**src/rtl/systolic_seq_ctrl.sv**
```systemverilog
// Sequencer for a KxK weight-stationary systolic array: weight load, skewed row feed,
// drain, result capture and run completion. All outputs are registered.
module systolic_seq_ctrl #(
  parameter int unsigned K         = 2,
  parameter int unsigned DRAIN_CYC = 2,
  parameter int unsigned CNT_W     = 4,
  parameter int unsigned RUN_W     = 16
) (
  input  logic                 clk,
  input  logic                 rst,
  input  logic                 start,
  input  logic                 wt_reload,
  input  logic                 abort,
  output logic                 busy,
  output logic                 load_weights,
  output logic [CNT_W-1:0]     w_row_idx,
  output logic [K-1:0]         feed_valid,
  output logic [K*CNT_W-1:0]   feed_idx,
  output logic                 capture,
  output logic                 done,
  output logic                 wt_loaded,
  output logic [RUN_W-1:0]     runs_done
);

  typedef enum logic [2:0] {
    S_IDLE   = 3'd0,
    S_LOAD_W = 3'd1,
    S_FEED   = 3'd2,
    S_DRAIN  = 3'd3,
    S_DONE   = 3'd4
  } state_t;

  localparam logic [CNT_W-1:0] LAST_W = CNT_W'(K - 1);
  localparam logic [CNT_W-1:0] LAST_F = CNT_W'(2 * K - 2);
  localparam logic [CNT_W-1:0] LAST_D = CNT_W'(DRAIN_CYC - 1);

  state_t             state, state_nx;
  logic [CNT_W-1:0]   cnt, cnt_nx;
  logic               wt_loaded_nx;

  logic               load_weights_d;
  logic [CNT_W-1:0]   w_row_idx_d;
  logic [K-1:0]       feed_valid_d;
  logic [K*CNT_W-1:0] feed_idx_d;
  logic               capture_d;
  logic               done_d;

  // Next state; cnt is the step counter within the current phase.
  always_comb begin
    state_nx     = state;
    cnt_nx       = cnt;
    wt_loaded_nx = wt_loaded;
    case (state)
      S_IDLE: begin
        if (start && !abort) begin
          state_nx = (wt_reload || !wt_loaded) ? S_LOAD_W : S_FEED;
          cnt_nx   = '0;
        end
      end
      S_LOAD_W: begin
        if (cnt == LAST_W) begin
          state_nx     = S_FEED;
          cnt_nx       = '0;
          wt_loaded_nx = 1'b1;
        end else begin
          cnt_nx = cnt + CNT_W'(1);
        end
      end
      S_FEED: begin
        if (cnt == LAST_F) begin
          state_nx = S_DRAIN;
          cnt_nx   = '0;
        end else begin
          cnt_nx = cnt + CNT_W'(1);
        end
      end
      S_DRAIN: begin
        if (cnt == LAST_D) begin
          state_nx = S_DONE;
          cnt_nx   = '0;
        end else begin
          cnt_nx = cnt + CNT_W'(1);
        end
      end
      S_DONE: begin
        state_nx = S_IDLE;
        cnt_nx   = '0;
      end
      default: begin
        state_nx = S_IDLE;
        cnt_nx   = '0;
      end
    endcase
    // Abort overrides any phase progress; weights half-loaded are not trusted.
    if (abort && (state != S_IDLE)) begin
      state_nx = S_IDLE;
      cnt_nx   = '0;
      if (state == S_LOAD_W) wt_loaded_nx = 1'b0;
    end
  end

  // Output decode from the upcoming state so registered outputs align with it.
  always_comb begin
    load_weights_d = (state_nx == S_LOAD_W);
    w_row_idx_d    = load_weights_d ? cnt_nx : '0;
    feed_valid_d   = '0;
    feed_idx_d     = '0;
    for (int r = 0; r < K; r++) begin
      if ((state_nx == S_FEED) && (cnt_nx >= CNT_W'(r)) && (cnt_nx < CNT_W'(r + K))) begin
        feed_valid_d[r]                 = 1'b1;
        feed_idx_d[r*CNT_W +: CNT_W]    = cnt_nx - CNT_W'(r);
      end
    end
    capture_d = (state_nx == S_DRAIN) && (cnt_nx == LAST_D);
    done_d    = (state_nx == S_DONE);
  end

  always_ff @(posedge clk or posedge rst) begin
    if (rst) begin
      state        <= S_IDLE;
      cnt          <= '0;
      busy         <= 1'b0;
      load_weights <= 1'b0;
      w_row_idx    <= '0;
      feed_valid   <= '0;
      feed_idx     <= '0;
      capture      <= 1'b0;
      done         <= 1'b0;
      wt_loaded    <= 1'b0;
      runs_done    <= '0;
    end else begin
      state        <= state_nx;
      cnt          <= cnt_nx;
      busy         <= (state_nx != S_IDLE);
      load_weights <= load_weights_d;
      w_row_idx    <= w_row_idx_d;
      feed_valid   <= feed_valid_d;
      feed_idx     <= feed_idx_d;
      capture      <= capture_d;
      done         <= done_d;
      wt_loaded    <= wt_loaded_nx;
      if (done_d) runs_done <= runs_done + RUN_W'(1);
    end
  end

endmodule

```
**config.mk**
```make
export PLATFORM = asap7
export DESIGN_NAME = systolic_seq_ctrl
export DESIGN_NICKNAME = d
export VERILOG_FILES = /design/src/rtl/systolic_seq_ctrl.sv
export SDC_FILE = /design/constraint.sdc
export NUM_CORES = 1
export LEC_CHECK = 0
export BUFFER_PORTS_ARGS = -buffer_cell BUFx4_ASAP7_75t_R
export CAP_MARGIN = 25
export CORE_MARGIN = 1.2
export CORE_UTILIZATION = 35
export CORNER = TC
export CTS_CLUSTER_SIZE = 14
export DETAILED_ROUTE_END_ITERATION = 8
export REMOVE_ABC_BUFFERS = 1
export SYNTH_ARGS = -nofsm -noshare
export SYNTH_HDL_FRONTEND = slang
export SYNTH_SLANG_ARGS = --single-unit
```
**constraint.sdc**
```tcl
# times in ps, capacitances in fF
create_clock -name clk -period 370 [get_ports clk]
set_input_delay 0 -clock clk [delete_from_list [all_inputs] [get_ports clk]]
set_output_delay 0 -clock clk [all_outputs]
set_load 0.5 [all_outputs]
```
**asap7_excerpts/config.mk**
```make
# From asap7/config.mk (excerpt)
# A value set with ?= is a default, which the design's own settings replace.
export DONT_USE_CELLS          = *x1p*_ASAP7* *xp*_ASAP7*
export DONT_USE_CELLS          += SDF* ICG*
export PLACE_DENSITY ?= 0.60
export MIN_ROUTING_LAYER       ?= M2
export MIN_CLK_ROUTING_LAYER   ?= M4
export MAX_ROUTING_LAYER       ?= M7
```
**asap7_excerpts/tech.lef**
```lef
# From asap7/lef/asap7_tech_1x_201209.lef (excerpt)
LAYER M2
  TYPE ROUTING ;
  DIRECTION HORIZONTAL ;
  WIDTH 0.018 ;
  PITCH 0.045 0.036 ;
END M2
LAYER M3
  TYPE ROUTING ;
  DIRECTION VERTICAL ;
  PITCH 0.036 ;
  WIDTH 0.018 ;
END M3
LAYER M4
  TYPE ROUTING ;
  DIRECTION HORIZONTAL ;
  PITCH 0.048 ;
  WIDTH 0.024 ;
END M4
LAYER M5
  TYPE ROUTING ;
  DIRECTION VERTICAL ;
  PITCH 0.048 ;
  WIDTH 0.024 ;
END M5
LAYER M6
  TYPE ROUTING ;
  DIRECTION HORIZONTAL ;
  PITCH 0.064 ;
  WIDTH 0.032 ;
END M6
LAYER M7
  TYPE ROUTING ;
  DIRECTION VERTICAL ;
  PITCH 0.064 ;
  WIDTH 0.032 ;
  TYPE ROUTING ;
  DIRECTION VERTICAL ;
END M7
# From asap7/lef/asap7sc7p5t_28_R_1x_220121a.lef (excerpt)
SITE asap7sc7p5t
  CLASS CORE ;
  SIZE 0.054 BY 0.270 ;
END asap7sc7p5t
```
**asap7_excerpts/setRC.tcl**
```tcl
# From asap7/setRC.tcl (excerpt)
# Resistance in kohm and capacitance in fF, per um of wire. Final timing uses extracted values instead.
set_layer_rc -layer M2 -resistance 4.62311E-02 -capacitance 1.84542E-01
set_layer_rc -layer M3 -resistance 3.63251E-02 -capacitance 1.53955E-01
set_layer_rc -layer M4 -resistance 2.03083E-02 -capacitance 1.89434E-01
set_layer_rc -layer M5 -resistance 1.93005E-02 -capacitance 1.71593E-01
set_layer_rc -layer M6 -resistance 1.18619E-02 -capacitance 1.76146E-01
set_layer_rc -layer M7 -resistance 1.25311E-02 -capacitance 1.47030E-01
set_wire_rc -signal -resistance 3.23151E-02 -capacitance 1.73323E-01
set_wire_rc -clock -resistance 5.13971E-02 -capacitance 1.44549E-01
```
**asap7_excerpts/cells.lib**
```liberty
/* Parts of the Liberty data used for synthesis and timing (excerpt, values as in the source). It
   holds, for a selection of cell families, the type with the most instances after synthesis (run
   1). Some cells of the worst setup path after synthesis (run 1) are included. Some of that path's
   arcs have their delay table, with only the index points near the path's slews and loads. Where
   several tables fit an arc's edges, the slowest sets its delay; tables that set no delay on this
   path are left out. Further tables are examples, with their first few index points only. Units and
   nominal conditions, the same in each file, are given once. Everything else is left out. */
/* asap7/lib/NLDM/asap7sc7p5t_INVBUF_RVT_TT_nldm_220122.lib.gz */
library (asap7sc7p5t_INVBUF_RVT_TT_nldm_211120) {
  delay_model : table_lookup;
  capacitive_load_unit (1,ff);
  leakage_power_unit : "1pW";
  time_unit : "1ps";
  voltage_unit : "1V";
  input_threshold_pct_fall : 50;
  input_threshold_pct_rise : 50;
  nom_temperature : 25;
  nom_voltage : 0.7;
  output_threshold_pct_fall : 50;
  output_threshold_pct_rise : 50;
  slew_lower_threshold_pct_fall : 10;
  slew_lower_threshold_pct_rise : 10;
  slew_upper_threshold_pct_fall : 90;
  slew_upper_threshold_pct_rise : 90;
  operating_conditions (PVT_0P7V_25C) {
    process : 1;
    temperature : 25;
    voltage : 0.7;
  }
  cell (INVx1_ASAP7_75t_R) {
    area : 0.04374;
    leakage_power () {
      value : 51.1588;
    }
    pin (Y) {
      direction : output;
      function : "!A";
      max_capacitance : 46.08;
    }
    pin (A) {
      direction : input;
      capacitance : 0.619928;
      rise_capacitance : 0.619928;
      fall_capacitance : 0.619647;
    }
  }
}
/* asap7/lib/NLDM/asap7sc7p5t_SEQ_RVT_TT_nldm_220123.lib */
library (asap7sc7p5t_SEQ_RVT_TT_nldm_220123) {
  lu_table_template (delay_template_7x7) {
    variable_1 : input_net_transition;
    variable_2 : total_output_net_capacitance;
  }
  power_lut_template (passive_power_template_7x1) {
    variable_1 : input_transition_time;
  }
  cell (DFFASRHQNx1_ASAP7_75t_R) {
    area : 0.37908;
    leakage_power () {
      value : 288.555;
    }
    pin (QN) {
      direction : output;
      function : "IQN";
      max_capacitance : 46.08;
      timing () {
        related_pin : "CLK";
        timing_sense : non_unate;
        timing_type : rising_edge;
        cell_fall (delay_template_7x7) {
          index_1 ("5, 10, 20");
          index_2 ("1.44, 2.88");
          values ( \
            "58.133, 67.2161", \
            "59.8579, 68.9454", \
            "63.2169, 72.3062" \
          );
        }
      }
    }
    pin (CLK) {
      direction : input;
      capacitance : 0.462899;
      rise_capacitance : 0.462899;
      fall_capacitance : 0.461096;
      internal_power () {
        when : "(!D * !RESETN * !SETN * !QN)";
        rise_power (passive_power_template_7x1) {
          index_1 ("5, 10, 20");
          values ( \
            "0.267014, 0.264108, 0.259228" \
          );
        }
      }
    }
    pin (D) {
      direction : input;
      capacitance : 0.561679;
      rise_capacitance : 0.561679;
      fall_capacitance : 0.558755;
    }
    pin (RESETN) {
      direction : input;
      capacitance : 0.73979;
      rise_capacitance : 0.73979;
      fall_capacitance : 0.737324;
    }
    pin (SETN) {
      direction : input;
      capacitance : 1.07945;
      rise_capacitance : 1.07724;
      fall_capacitance : 1.07945;
    }
    ff (IQN,IQNN) {
      clear : "!SETN";
      clocked_on : "CLK";
      next_state : "!D";
      preset : "!RESETN";
    }
  }
}
/* asap7/lib/NLDM/asap7sc7p5t_SIMPLE_RVT_TT_nldm_211120.lib.gz */
library (asap7sc7p5t_SIMPLE_RVT_TT_nldm_211120) {
  lu_table_template (delay_template_7x7_x1) {
    variable_1 : input_net_transition;
    variable_2 : total_output_net_capacitance;
  }
  cell (OR3x1_ASAP7_75t_R) {
    area : 0.08748;
    leakage_power () {
      value : 98.7865;
    }
    pin (Y) {
      direction : output;
      function : "(A) + (B) + (C)";
      max_capacitance : 46.08;
      timing () {
        related_pin : "A";
        timing_sense : positive_unate;
        timing_type : combinational;
        cell_fall (delay_template_7x7_x1) {
          index_1 ("20, 40");
          index_2 ("0.72, 1.44");
          values ( \
            "29.6559, 33.2429", \
            "35.1281, 38.7962" \
          );
        }
      }
    }
    pin (A) {
      direction : input;
      capacitance : 0.591509;
      rise_capacitance : 0.591509;
      fall_capacitance : 0.589412;
    }
    pin (B) {
      direction : input;
      capacitance : 0.553062;
      rise_capacitance : 0.541743;
      fall_capacitance : 0.553062;
    }
    pin (C) {
      direction : input;
      capacitance : 0.553348;
      rise_capacitance : 0.540973;
      fall_capacitance : 0.553348;
    }
  }
  cell (OR4x1_ASAP7_75t_R) {
    area : 0.10206;
    pin (Y) {
      direction : output;
      function : "(A) + (B) + (C) + (D)";
      max_capacitance : 46.08;
      timing () {
        related_pin : "D";
        timing_sense : positive_unate;
        timing_type : combinational;
        cell_fall (delay_template_7x7_x1) {
          index_1 ("10, 20, 40");
          index_2 ("0.72, 1.44, 2.88, 5.76");
          values ( \
            "37.6846, 41.7428, 48.3407, 59.393", \
            "39.549, 43.6281, 50.2253, 61.2706", \
            "42.9612, 47.0284, 53.5922, 64.6341" \
          );
        }
      }
    }
    pin (A) {
      direction : input;
      capacitance : 0.596175;
      rise_capacitance : 0.596175;
      fall_capacitance : 0.592498;
    }
    pin (B) {
      direction : input;
      capacitance : 0.551855;
      rise_capacitance : 0.541074;
      fall_capacitance : 0.551855;
    }
    pin (C) {
      direction : input;
      capacitance : 0.547777;
      rise_capacitance : 0.537029;
      fall_capacitance : 0.547777;
    }
    pin (D) {
      direction : input;
      capacitance : 0.567232;
      rise_capacitance : 0.554792;
      fall_capacitance : 0.567232;
    }
  }
  cell (XNOR2x1_ASAP7_75t_R) {
    area : 0.17496;
    pin (Y) {
      direction : output;
      function : "(A * B) + (!A * !B)";
      max_capacitance : 46.08;
      timing () {
        related_pin : "B";
        timing_sense : negative_unate;
        timing_type : combinational;
        when : "!A";
        cell_rise (delay_template_7x7_x1) {
          index_1 ("5, 10, 20, 40");
          index_2 ("0.72, 1.44, 2.88");
          values ( \
            "10.1242, 13.0372, 18.7106", \
            "11.5028, 14.4283, 20.1253", \
            "13.9732, 17.0987, 22.7931", \
            "17.5456, 21.2578, 27.8276" \
          );
        }
      }
    }
    pin (A) {
      direction : input;
      capacitance : 1.51956;
      rise_capacitance : 1.48636;
      fall_capacitance : 1.51956;
    }
    pin (B) {
      direction : input;
      capacitance : 1.51635;
      rise_capacitance : 1.50544;
      fall_capacitance : 1.51635;
    }
  }
}
```
== Use of the excerpt's cells after synthesis (run 1) ==
Cells by type
  INVx1: count 40, area of all instances 1.750 um2
  DFFASRHQNx1: count 35, area of all instances 13.268 um2
  OR3x1: count 14, area of all instances 1.225 um2
  OR4x1: count 4, area of all instances 0.408 um2
  XNOR2x1: count 3, area of all instances 0.525 um2
  other types (25): count 88, area of all instances 9.506 um2
  all cells: count 184, area of all instances 26.681 um2

== Worst setup path after synthesis (run 1), arc by arc ==
No wires, ideal clock.
Start of the path
  kind: flip-flop to flip-flop
  clock arrival at the launching flip-flop: 0.0 ps
Arc by arc
  DFFASRHQNx1: pins CLK -> QN, transitions rise -> fall, input transition 0.0 ps, load capacitance 2.77 fF, cell delay 64.8 ps, output arrival 64.8 ps
  OR3x1: pins A -> Y, transitions fall -> fall, input transition 37.4 ps, load capacitance 1.12 fF, cell delay 36.4 ps, output arrival 101.2 ps
  OR4x1: pins D -> Y, transitions fall -> fall, input transition 15.2 ps, load capacitance 2.70 fF, cell delay 48.5 ps, output arrival 149.7 ps
  OR4x1: pins D -> Y, transitions fall -> fall, input transition 27.6 ps, load capacitance 2.97 fF, cell delay 51.8 ps, output arrival 201.6 ps
  OR4x1: pins D -> Y, transitions fall -> fall, input transition 29.4 ps, load capacitance 1.52 fF, cell delay 45.6 ps, output arrival 247.2 ps
  XNOR2x1: pins B -> Y, transitions fall -> rise, input transition 20.0 ps, load capacitance 0.56 fF, cell delay 13.3 ps, output arrival 260.4 ps
At the end point
  data arrival time: 260.4 ps
  required time: 345.8 ps
  path slack: 85.3 ps

==> impl_metrics.ini, run 1 <==
[outcome]
status = finished clean

[synthesis]
synthXorXnorAreaFrac_pct = 9.78
seq_area_frac_synth_pct = 49.7
synth_fa_ha_area_share_pct = 0
synth-compound-area-share_pct = 9.23
synthSimpleGateAreaFrac_pct = 20.2
ys_types = 30
syn_inst = 184
synth_comb_area_leader = simple AND/OR/NAND/NOR gates
syn-cell-area_um2 = 26.7
synth_seq_cells = 35
syn_area_per_cell_um2 = 0.145
ys_warn_count = 1

[floorplanning]
fp.dieH_um = 11.1
die-width_um = 11.1
die-area_um2 = 124
row_count = 31
coreArea_um2 = 72.3
pin_count = 40
initial_core_util_pct = 36.9

[placed_design]
dp_hpwl_um = 357
port_buffers = 33
gp_congestion = 0.525

[clock_tree]
cts_root_buf = BUFx2
numCtsBuffers = 5
cts_tree = built
htreeDepth = 2
cts.reportedPaths.clkPinSlew_ps = 36
clkSinkCount = 35
cts_buffer_depth = 2
cts_resized = 0
insertion_delay_ps = 54

[timing]
max_slew_margin_pct = 66.1
slew_violations = 0
finalCritPeriodShare_pct = 82.7
fin_tns_setup_ps = 0
period_needed_ps = 306
hold_viol_final = 0
tightest_slew_ps = 108
fin_skew_ps = 5.25
rsz0062_at_grt = no
max_freq_mhz = 3270
finalSetupViolCount = 0

[global_route]
grt_max_degree = 36
globalRouteTotalUtil_pct = 4.68
grt_pass1_vias = 1639
gr-total-overflow = 0
grt_pass1_wl_um = 750

[worst_setup_path]
critPathLaunchType = flip-flop
worstReg2RegStart = done
crit_type = reg -> reg
crit_start = done
cp_max_fo = 10
cp-end-kind = flip-flop
arrival_ps = 343
required_ps = 407

[cells_and_area]
layout.nets = 263
synthToLayoutAreaGrowth_pct = 26.4
fin_util_pct = 46.7
drive_above_1_share_pct = 30.9
num_antenna_cells = 0

[power_and_ir_drop]
cellLeakagePower_uw = 0.0221
power_density_mw_per_mm2 = 12900
ir_drop_mv = 2.45

[flow_run]
max_cap_violations = 0

[routing]
drtAntennaViolNets = 0
finalWirelength_um = 459
route.detailed.drc = 0
viasPerCell = 5.61
initialDrtViolationCount = 19
wl_per_cell_um = 1.43
vias = 1802
drtPass1Iterations = 2

[worst_hold_path]
min_path_type = in -> async
-- critical path, cell delays in order (launching register included) --
cell         delay [ps]
DFFASRHQNx1          99
INVx4                16
OR4x2                60
OR4x1                53
OR4x1                46
XNOR2x1              14
-- cells by family (layout without fill, tap and decap cells) --
kind of cell | Yosys count | in the layout
AOI/OAI and AO/OA | 21 | 21
xor gates and xnor gates | 16 | 16
buffers and inverters | 52 | 88
DFF | 35 | 35
other | 2 | 41
and+or+nand+nor | 58 | 58
-- cells in the final DEF (no fill, tap or decap), types with 2 or more instances in the layout --
cell	instances
INVx1	40
DFFASRHQNx1	35
TIEHIx1	35
BUFx4	33
OR3x1	14
XNOR2x2	13
AND3x1	10
BUFx2	10
AND4x1	7
OR2x2	6
TIELOx1	6
NAND2x1	5
OA21x2	5
NOR2x1	4
OR4x1	4
OAI21x1	4
AND2x2	4
XNOR2x1	3
AO21x1	3
AO221x1	2
OA211x2	2
AOI21x1	2
-- power by group --
group          switching (µW)  internal [µW]  leakage [µW]
Combinational             101            111        0.0154
Clock                    41.1           27.9      0.000853
Sequential               25.7            130       0.00578
Total                     168            268        0.0221
-- state kept, by name, indices dropped and copies added (netlist names) --
register      cells
wt_loaded         1
capture           1
load_weights      1
feed_valid        2
done              1
runs_done        16
cnt               4
feed_idx          2
busy              1
state             2
w_row_idx         4
-- Yosys cell counts --
cell          n  area (µm²)
BUFx6f        3       0.437
AO221x1       2       0.292
AND5x1        1       0.117
OR3x1        14        1.22
INVx1        40        1.75
AOI22x1       1       0.146
NOR3x1        1       0.160
INVx4         1      0.0875
DFFASRHQNx1  35        13.3
XNOR2x2      13        2.08
TIELOx1       1      0.0437
OR5x1         1       0.117
OR2x2         6       0.525
AND4x1        7       0.714
AOI21x1       2       0.233
OR4x2         1       0.117
OR4x1         4       0.408
AO33x2        1       0.146
NAND2x1       5       0.437
AOI211x1      1       0.175
OAI21x1       4       0.467
TIEHIx1       1      0.0437
AO21x1        3       0.262
NOR2x1        4       0.350
XNOR2x1       3       0.525
BUFx2         8       0.583
OA21x2        5       0.510
OA211x2       2       0.233
AND3x1       10       0.875
AND2x2        4       0.350
-- area by class of cell --
class,count,area [µm²]
Inverter,41,1.84
Sequential cell,35,13.3
Fill cell,377,38.6
Tie cell,41,1.79
Timing Repair Buffer,39,3.82
Clock buffer,6,0.569
Tap cell,62,1.81
Clock inverter,2,0.175
Multi-Input combinational cell,95,10.5
-- worst paths after layout --
| path | slack, ps | to | cells after the start |
|---|---|---|---|
| min in group clk | 8 | wt_loaded | 5 |
| max | 64 | runs_done[10] | 5 |
| min | 2 | load_weights | 4 |
| min reg2reg | 65 | runs_done[15] | 2 |
| max in group asynchronous | 334 | state[0] | 4 |
| max reg2reg | 64 | runs_done[10] | 5 |
-- stage by stage --
stage / hold slack (ps) / std cells / setup slack, ps / instance area [µm²] / total power, µW
2_1_floorplan: -3.70 / 212 / 80.7 / 27.4 / 311
3_3_place_gp: 24.0 / 308 / 70.5 / 32.6 / 368
3_5_place_dp: 24.6 / 308 / 64.5 / 32.6 / 368
4_1_cts: 0.0754 / 320 / 64.5 / 33.7 / 438
5_1_grt: 0.660 / 321 / 54.5 / 33.7 / 454
6_report: 1.78 / 321 / 64.1 / 33.7 / 436
-- timing repair --
action | in CTS | in global routing
setup buffers | 0 | 0
hold endpoints to repair | 38 | 1
hold buffers | 4 | 1
setup endpoints to repair | 0 | 0
-- per-layer routing --
layer / global-route usage (%) / wire (µm) / vias up
M1: - / - / 685
M2: 10.4 / 181 / 976
M3: 8.91 / 222 / 117
M4: 2.11 / 39 / 24
M5: 1.51 / 15 / 0
M6: 0 / 0 / 0
M7: 0 / 0 / -
No activity file was read; power rests on OpenSTA's default activity.
==> run 2: changes to the inputs <==
==> constraint.sdc (replaced) <==
# times in ps, capacitances in fF
create_clock -name clk -period 300 [get_ports clk]
set_input_delay 0 -clock clk [delete_from_list [all_inputs] [get_ports clk]]
set_output_delay 0 -clock clk [all_outputs]
set_load 0.5 [all_outputs]
==> run 2 against run 1 <==
Compared with the run above:
- core utilization is 1.1 points higher
- flip-flop and latch count is the same
- critical path depth is the same
- fmax is 5.6% higher
- final cell count increased by 2.8%
- worst hold slack worse by 0.93 ps
- highest routed layer unchanged
==> impl_metrics.ini, run 2 (synthesis gave the netlist of run 1 again) <==
[worst_hold_path]
min_path_type = in -> async

[cells_and_area]
largest_reg_flops = 16
layout.nets = 272
top_regs = runs_done x16, cnt x4, w_row_idx x4
fillCellCount = 400
drive_above_1_share_pct = 33.2
final_cells = 330
final_cell_mix = INVx1, DFFASRHQNx1, TIEHIx1
final_common_cell = INVx1
num_antenna_cells = 0
synthToLayoutAreaGrowth_pct = 29.4
top_register = runs_done

[placed_design]
dpl.cell_count = 317
gp_congestion = 0.538
port_buffers = 33
dp_hpwl_um = 363
place_ws_ps = 11.6

[timing]
period_needed_ps = 290
slew_violations = 0
rsz0062_at_grt = no
setup_ws_ps = 10.2
finalSetupViolCount = 0
finalCritPeriodShare_pct = 96.6
max_slew_margin_pct = 65.3
tightest_slew_ps = 111
hold_slack_ps = 0.847
fin_skew_ps = 5.04
hold_viol_final = 0
max_freq_mhz = 3450
fin_tns_setup_ps = 0

[routing]
drtAntennaViolNets = 0
drtPass1Iterations = 5
initialDrtViolationCount = 29
vias = 1790
finalWirelength_um = 458
wl_per_cell_um = 1.39
viasPerCell = 5.42
route.detailed.drc = 0

[clock_tree]
cts_resized = 0
cts_setup_buffers = 0
htreeDepth = 2
insertion_delay_ps = 54
cts_tree = built
numCtsBuffers = 5
cts.reportedPaths.clkPinSlew_ps = 36
clkSinkCount = 35
cts_buffer_depth = 2
cts_root_buf = BUFx2

[flow_run]
max_cap_violations = 0

[global_route]
globalRouteTotalUtil_pct = 4.85
grt_max_degree = 36
grt_util_m4_pct = 2.11
grt_pass1_vias = 1734
grt_pass1_wl_um = 775
busiest_layer = M2
grt_use_m2_pct = 10.3
gr-total-overflow = 0
use_m3_pct = 9.46

[power_and_ir_drop]
p_total_uw = 548
cellLeakagePower_uw = 0.0235
power_density_mw_per_mm2 = 15900
ir_drop_mv = 3.47

[floorplanning]
die-area_um2 = 124
die-width_um = 11.1
coreArea_um2 = 72.3
pin_count = 40
fp.dieH_um = 11.1
row_count = 31
initial_core_util_pct = 36.9

[worst_setup_path]
critPathLaunchType = flip-flop
cp_max_fo = 5
worstReg2RegStart = runs_done[1]
crit_type = reg -> reg
required_ps = 337
arrival_ps = 327
crit_start = runs_done[1]
cp-end-kind = flip-flop

[outcome]
status = finished clean
==> run 2: cell types whose count changed in the layout (fill, tap and decap cells not counted), sizes merged <==
cell,previous run,this run
BUF,45,54
==> run 2: final cells by class <==
cell class              instances  area, µm²  share of cell area, %
clock buffers                   6      0.569                   1.65
clock inverters                 2      0.175                  0.507
inverters                      41       1.84                   5.32
multi-input cells              95       10.5                   30.3
flip-flops and latches         35       13.3                   38.4
well taps                      62       1.81                   5.24
tie cells                      41       1.79                   5.19
repair buffers                 48       4.61                   13.3
==> run 2: what timing repair did <==
item,in CTS,in global routing
setup endpoints to repair,0,0
hold endpoints to repair,39,0
hold buffers,5,0
==> run 2: critical path, cell delays in order, from the launching register on <==
cell and delay (ps):
DFFASRHQNx1 70, OR3x1 37, OR4x1 51, OR4x1 55
OR4x1 47, XNOR2x1 14
==> run 2: path summary, 6_finish.rpt <==
kind | slack (ps) | to | depth (start not counted)
max | 10 | runs_done[10] | 5
min | 0.8 | load_weights | 4
max reg2reg | 10 | runs_done[10] | 5
min reg2reg | 64 | runs_done[15] | 2
max in group asynchronous | 263 | state[1] | 4
min in group clk | 9 | wt_loaded | 5
==> run 2: report_power, final <==
part / switching, µW / internal [µW] / leakage (µW)
Clock: 50.8 / 34.4 / 0.000853
Sequential: 25.2 / 160 / 0.00578
Combinational: 133 / 145 / 0.0168
Total: 209 / 339 / 0.0235
==> run 2: per-layer routing <==
metal / vias up / share of wire (%) / wire [µm]
M1: 706 / - / -
M2: 961 / 40 / 181
M3: 101 / 48 / 219
M4: 22 / 7.9 / 36
M5: 0 / 4.1 / 19
M6: 0 / 0 / 0
M7: - / 0 / 0
==> run 2: per-stage QoR <==
| stage | cell area, µm² | util [%] |
|---|---|---|
| final | 34.5 | 47.7 |
| after global routing | 34.5 | 47.7 |
| after CTS | 34.5 | 47.7 |
| after detailed placement | 33.4 | 46.2 |
| after floorplan | 27.4 | - |
| after global placement | 33.4 | 46.2 |
==> run 3: changes to the inputs <==
--- a/config.mk
+++ b/config.mk
@@ -8,10 +8,12 @@
 export BUFFER_PORTS_ARGS = -buffer_cell BUFx4_ASAP7_75t_R
 export CAP_MARGIN = 25
 export CORE_MARGIN = 1.2
-export CORE_UTILIZATION = 35
+export CORE_UTILIZATION = 50
 export CORNER = TC
 export CTS_CLUSTER_SIZE = 14
 export DETAILED_ROUTE_END_ITERATION = 8
+export GPL_ROUTABILITY_DRIVEN = 0
+export PLACE_DENSITY = 0.74
 export REMOVE_ABC_BUFFERS = 1
 export SYNTH_ARGS = -nofsm -noshare
 export SYNTH_HDL_FRONTEND = slang
==> run 3 against run 2 <==
Compared with the run above:
- worst hold slack improved by 1.5 ps
- highest routed layer unchanged
- setup slack improved by 0.43 ps
- core utilization rose by 20 points
- critical path depth did not move
- sequential power barely moved
- clock skew fell by 0.22 ps
- via count rose by 1.8%
- largest cell class unchanged
- clock power fell by 2%
- critical endpoint unchanged
- final area fell by 0.34%
==> impl_metrics.ini, run 3 (synthesis gave the netlist of run 1 again) <==
[outcome]
status = finished clean

[timing]
max_slew_margin_pct = 68.2
finalSetupViolCount = 0
tightest_slew_ps = 102
period_needed_ps = 289
fin_tns_setup_ps = 0
fin_skew_ps = 4.82
hold_viol_final = 0
setup_ws_ps = 10.6
max_freq_mhz = 3460
finalCritPeriodShare_pct = 96.5
rsz0062_at_grt = no
slew_violations = 0

[worst_setup_path]
rr_worst_depth = 5
cp-end-kind = flip-flop
worstReg2RegStart = done
arrival_ps = 325
cp_max_fo = 8
regToRegSetupSlack_ps = 11
required_ps = 336
worstReg2RegEnd = runs_done[10]
critPathLaunchType = flip-flop
crit_type = reg -> reg

[routing]
wl_m4_um = 48
route.detailed.drc = 0
finalWirelength_um = 441
drtPass1Iterations = 3
wl_per_cell_um = 1.37
viasPerCell = 5.66
vias = 1822
initialDrtViolationCount = 14
wl_m3_um = 216
drtAntennaViolNets = 0
wl_m2_um = 159

[clock_tree]
htreeDepth = 2
cts_resized = 0
insertion_delay_ps = 53
cts_root_buf = BUFx2
numCtsBuffers = 5
clkSinkCount = 35
cts_tree = built
cts.reportedPaths.clkPinSlew_ps = 35
cts_buffer_depth = 2

[placed_design]
port_buffers = 33
place_ws_ps = 11.4
dp_hpwl_um = 352

[global_route]
grt_max_degree = 36
grt_pass1_wl_um = 738
globalRouteTotalUtil_pct = 5.91
grt_pass1_vias = 1697
gr-total-overflow = 0

[flow_run]
max_cap_violations = 0

[floorplanning]
die-area_um2 = 94.2
die-width_um = 9.70
initial_core_util_pct = 52.5
pin_count = 40
row_count = 26
fp.dieH_um = 9.70
coreArea_um2 = 50.8

[cells_and_area]
final_common_cell = INVx1
num_antenna_cells = 0
layout.nets = 274
top_register = runs_done
fin_util_pct = 67.7
drive_above_1_share_pct = 33.7
final_cell_mix = INVx1, DFFASRHQNx1, TIEHIx1
top_regs = runs_done x16, cnt x4, w_row_idx x4
synthToLayoutAreaGrowth_pct = 29.0
largest_reg_flops = 16

[power_and_ir_drop]
clock_power_share_pct = 15.2
cellLeakagePower_uw = 0.0238
p_seq_share_pct = 33.6
p_switching_uw = 209
power_density_mw_per_mm2 = 16000
ir_drop_mv = 3.77
internal_power_uw = 341
pwr-share-comb_pct = 51.1
switching_share_pct = 37.9

[worst_hold_path]
min_path_type = in -> async
-- run 3: changes by cell type in the layout (fill, tap and decap cells not counted) --
cell / before / now
BUFx3: 10 / 12
-- run 3: how the worst max path moves through the flow --
| stage | start | endpoint | slack [ps] | cells past startpoint |
|---|---|---|---|---|
| after global routing | done | runs_done[10] | 2 | 5 |
| after CTS | done | runs_done[10] | 8 | 5 |
| after global placement | done | runs_done[10] | 15 | 5 |
| after floorplan | done | runs_done[10] | 11 | 5 |
| final | done | runs_done[10] | 11 | 5 |
| after detailed placement | runs_done[1] | runs_done[10] | 11 | 5 |
-- run 3: power groups by stage --
stage | Combinational [µW] | Clock, µW | Sequential (µW)
2_1_floorplan | 192 | 0 | 192
3_3_place_gp | 274 | 0 | 189
3_5_place_dp | 274 | 0 | 190
4_1_cts | 278 | 85.0 | 186
5_1_grt | 297 | 88.4 | 188
6_report | 281 | 83.7 | 185
-- run 3: metrics by stage --
stage	hold WS [ps]	cells	power, µW	instance area, µm²
final	2.34	322	550	34.4
after global routing	4.03	322	573	34.4
after CTS	2.19	320	549	34.2
after detailed placement	24.0	307	464	33.1
after global placement	23.5	307	463	33.1
after floorplan	-3.70	212	384	27.4
-- run 3: routing by layer --
metal  vias up  global-route usage, %  share of wire, %
M1         708                      -                 -
M2         992                   12.6                36
M3         100                   11.3                49
M4          22                   3.02                11
M5           0                   2.04               3.6
M6           0                      0                 0
M7           -                      0                 0
-- run 3: final cells by class --
type | instances | area, µm²
Tap cell | 52 | 1.52
Timing Repair Buffer | 50 | 4.78
Sequential cell | 35 | 13.3
Multi-Input combinational cell | 95 | 10.5
Inverter | 41 | 1.84
Tie cell | 41 | 1.79
Clock buffer | 6 | 0.569
Clock inverter | 2 | 0.175
Fill cell | 294 | 16.4
-- run 3: worst max-delay path, stage by stage, from the launching register on --
cell and delay (ps):
DFFASRHQNx1 85, INVx4 14, OR4x2 58, OR4x1 53, OR4x1 47, XNOR2x1 14
-- run 3: repair_timing --
action / CTS / global route
setup endpoints to repair: 0 / 1
hold buffers: 5 / 0
setup buffers: 0 / 2
endpoints found under the hold margin: 39 / 0
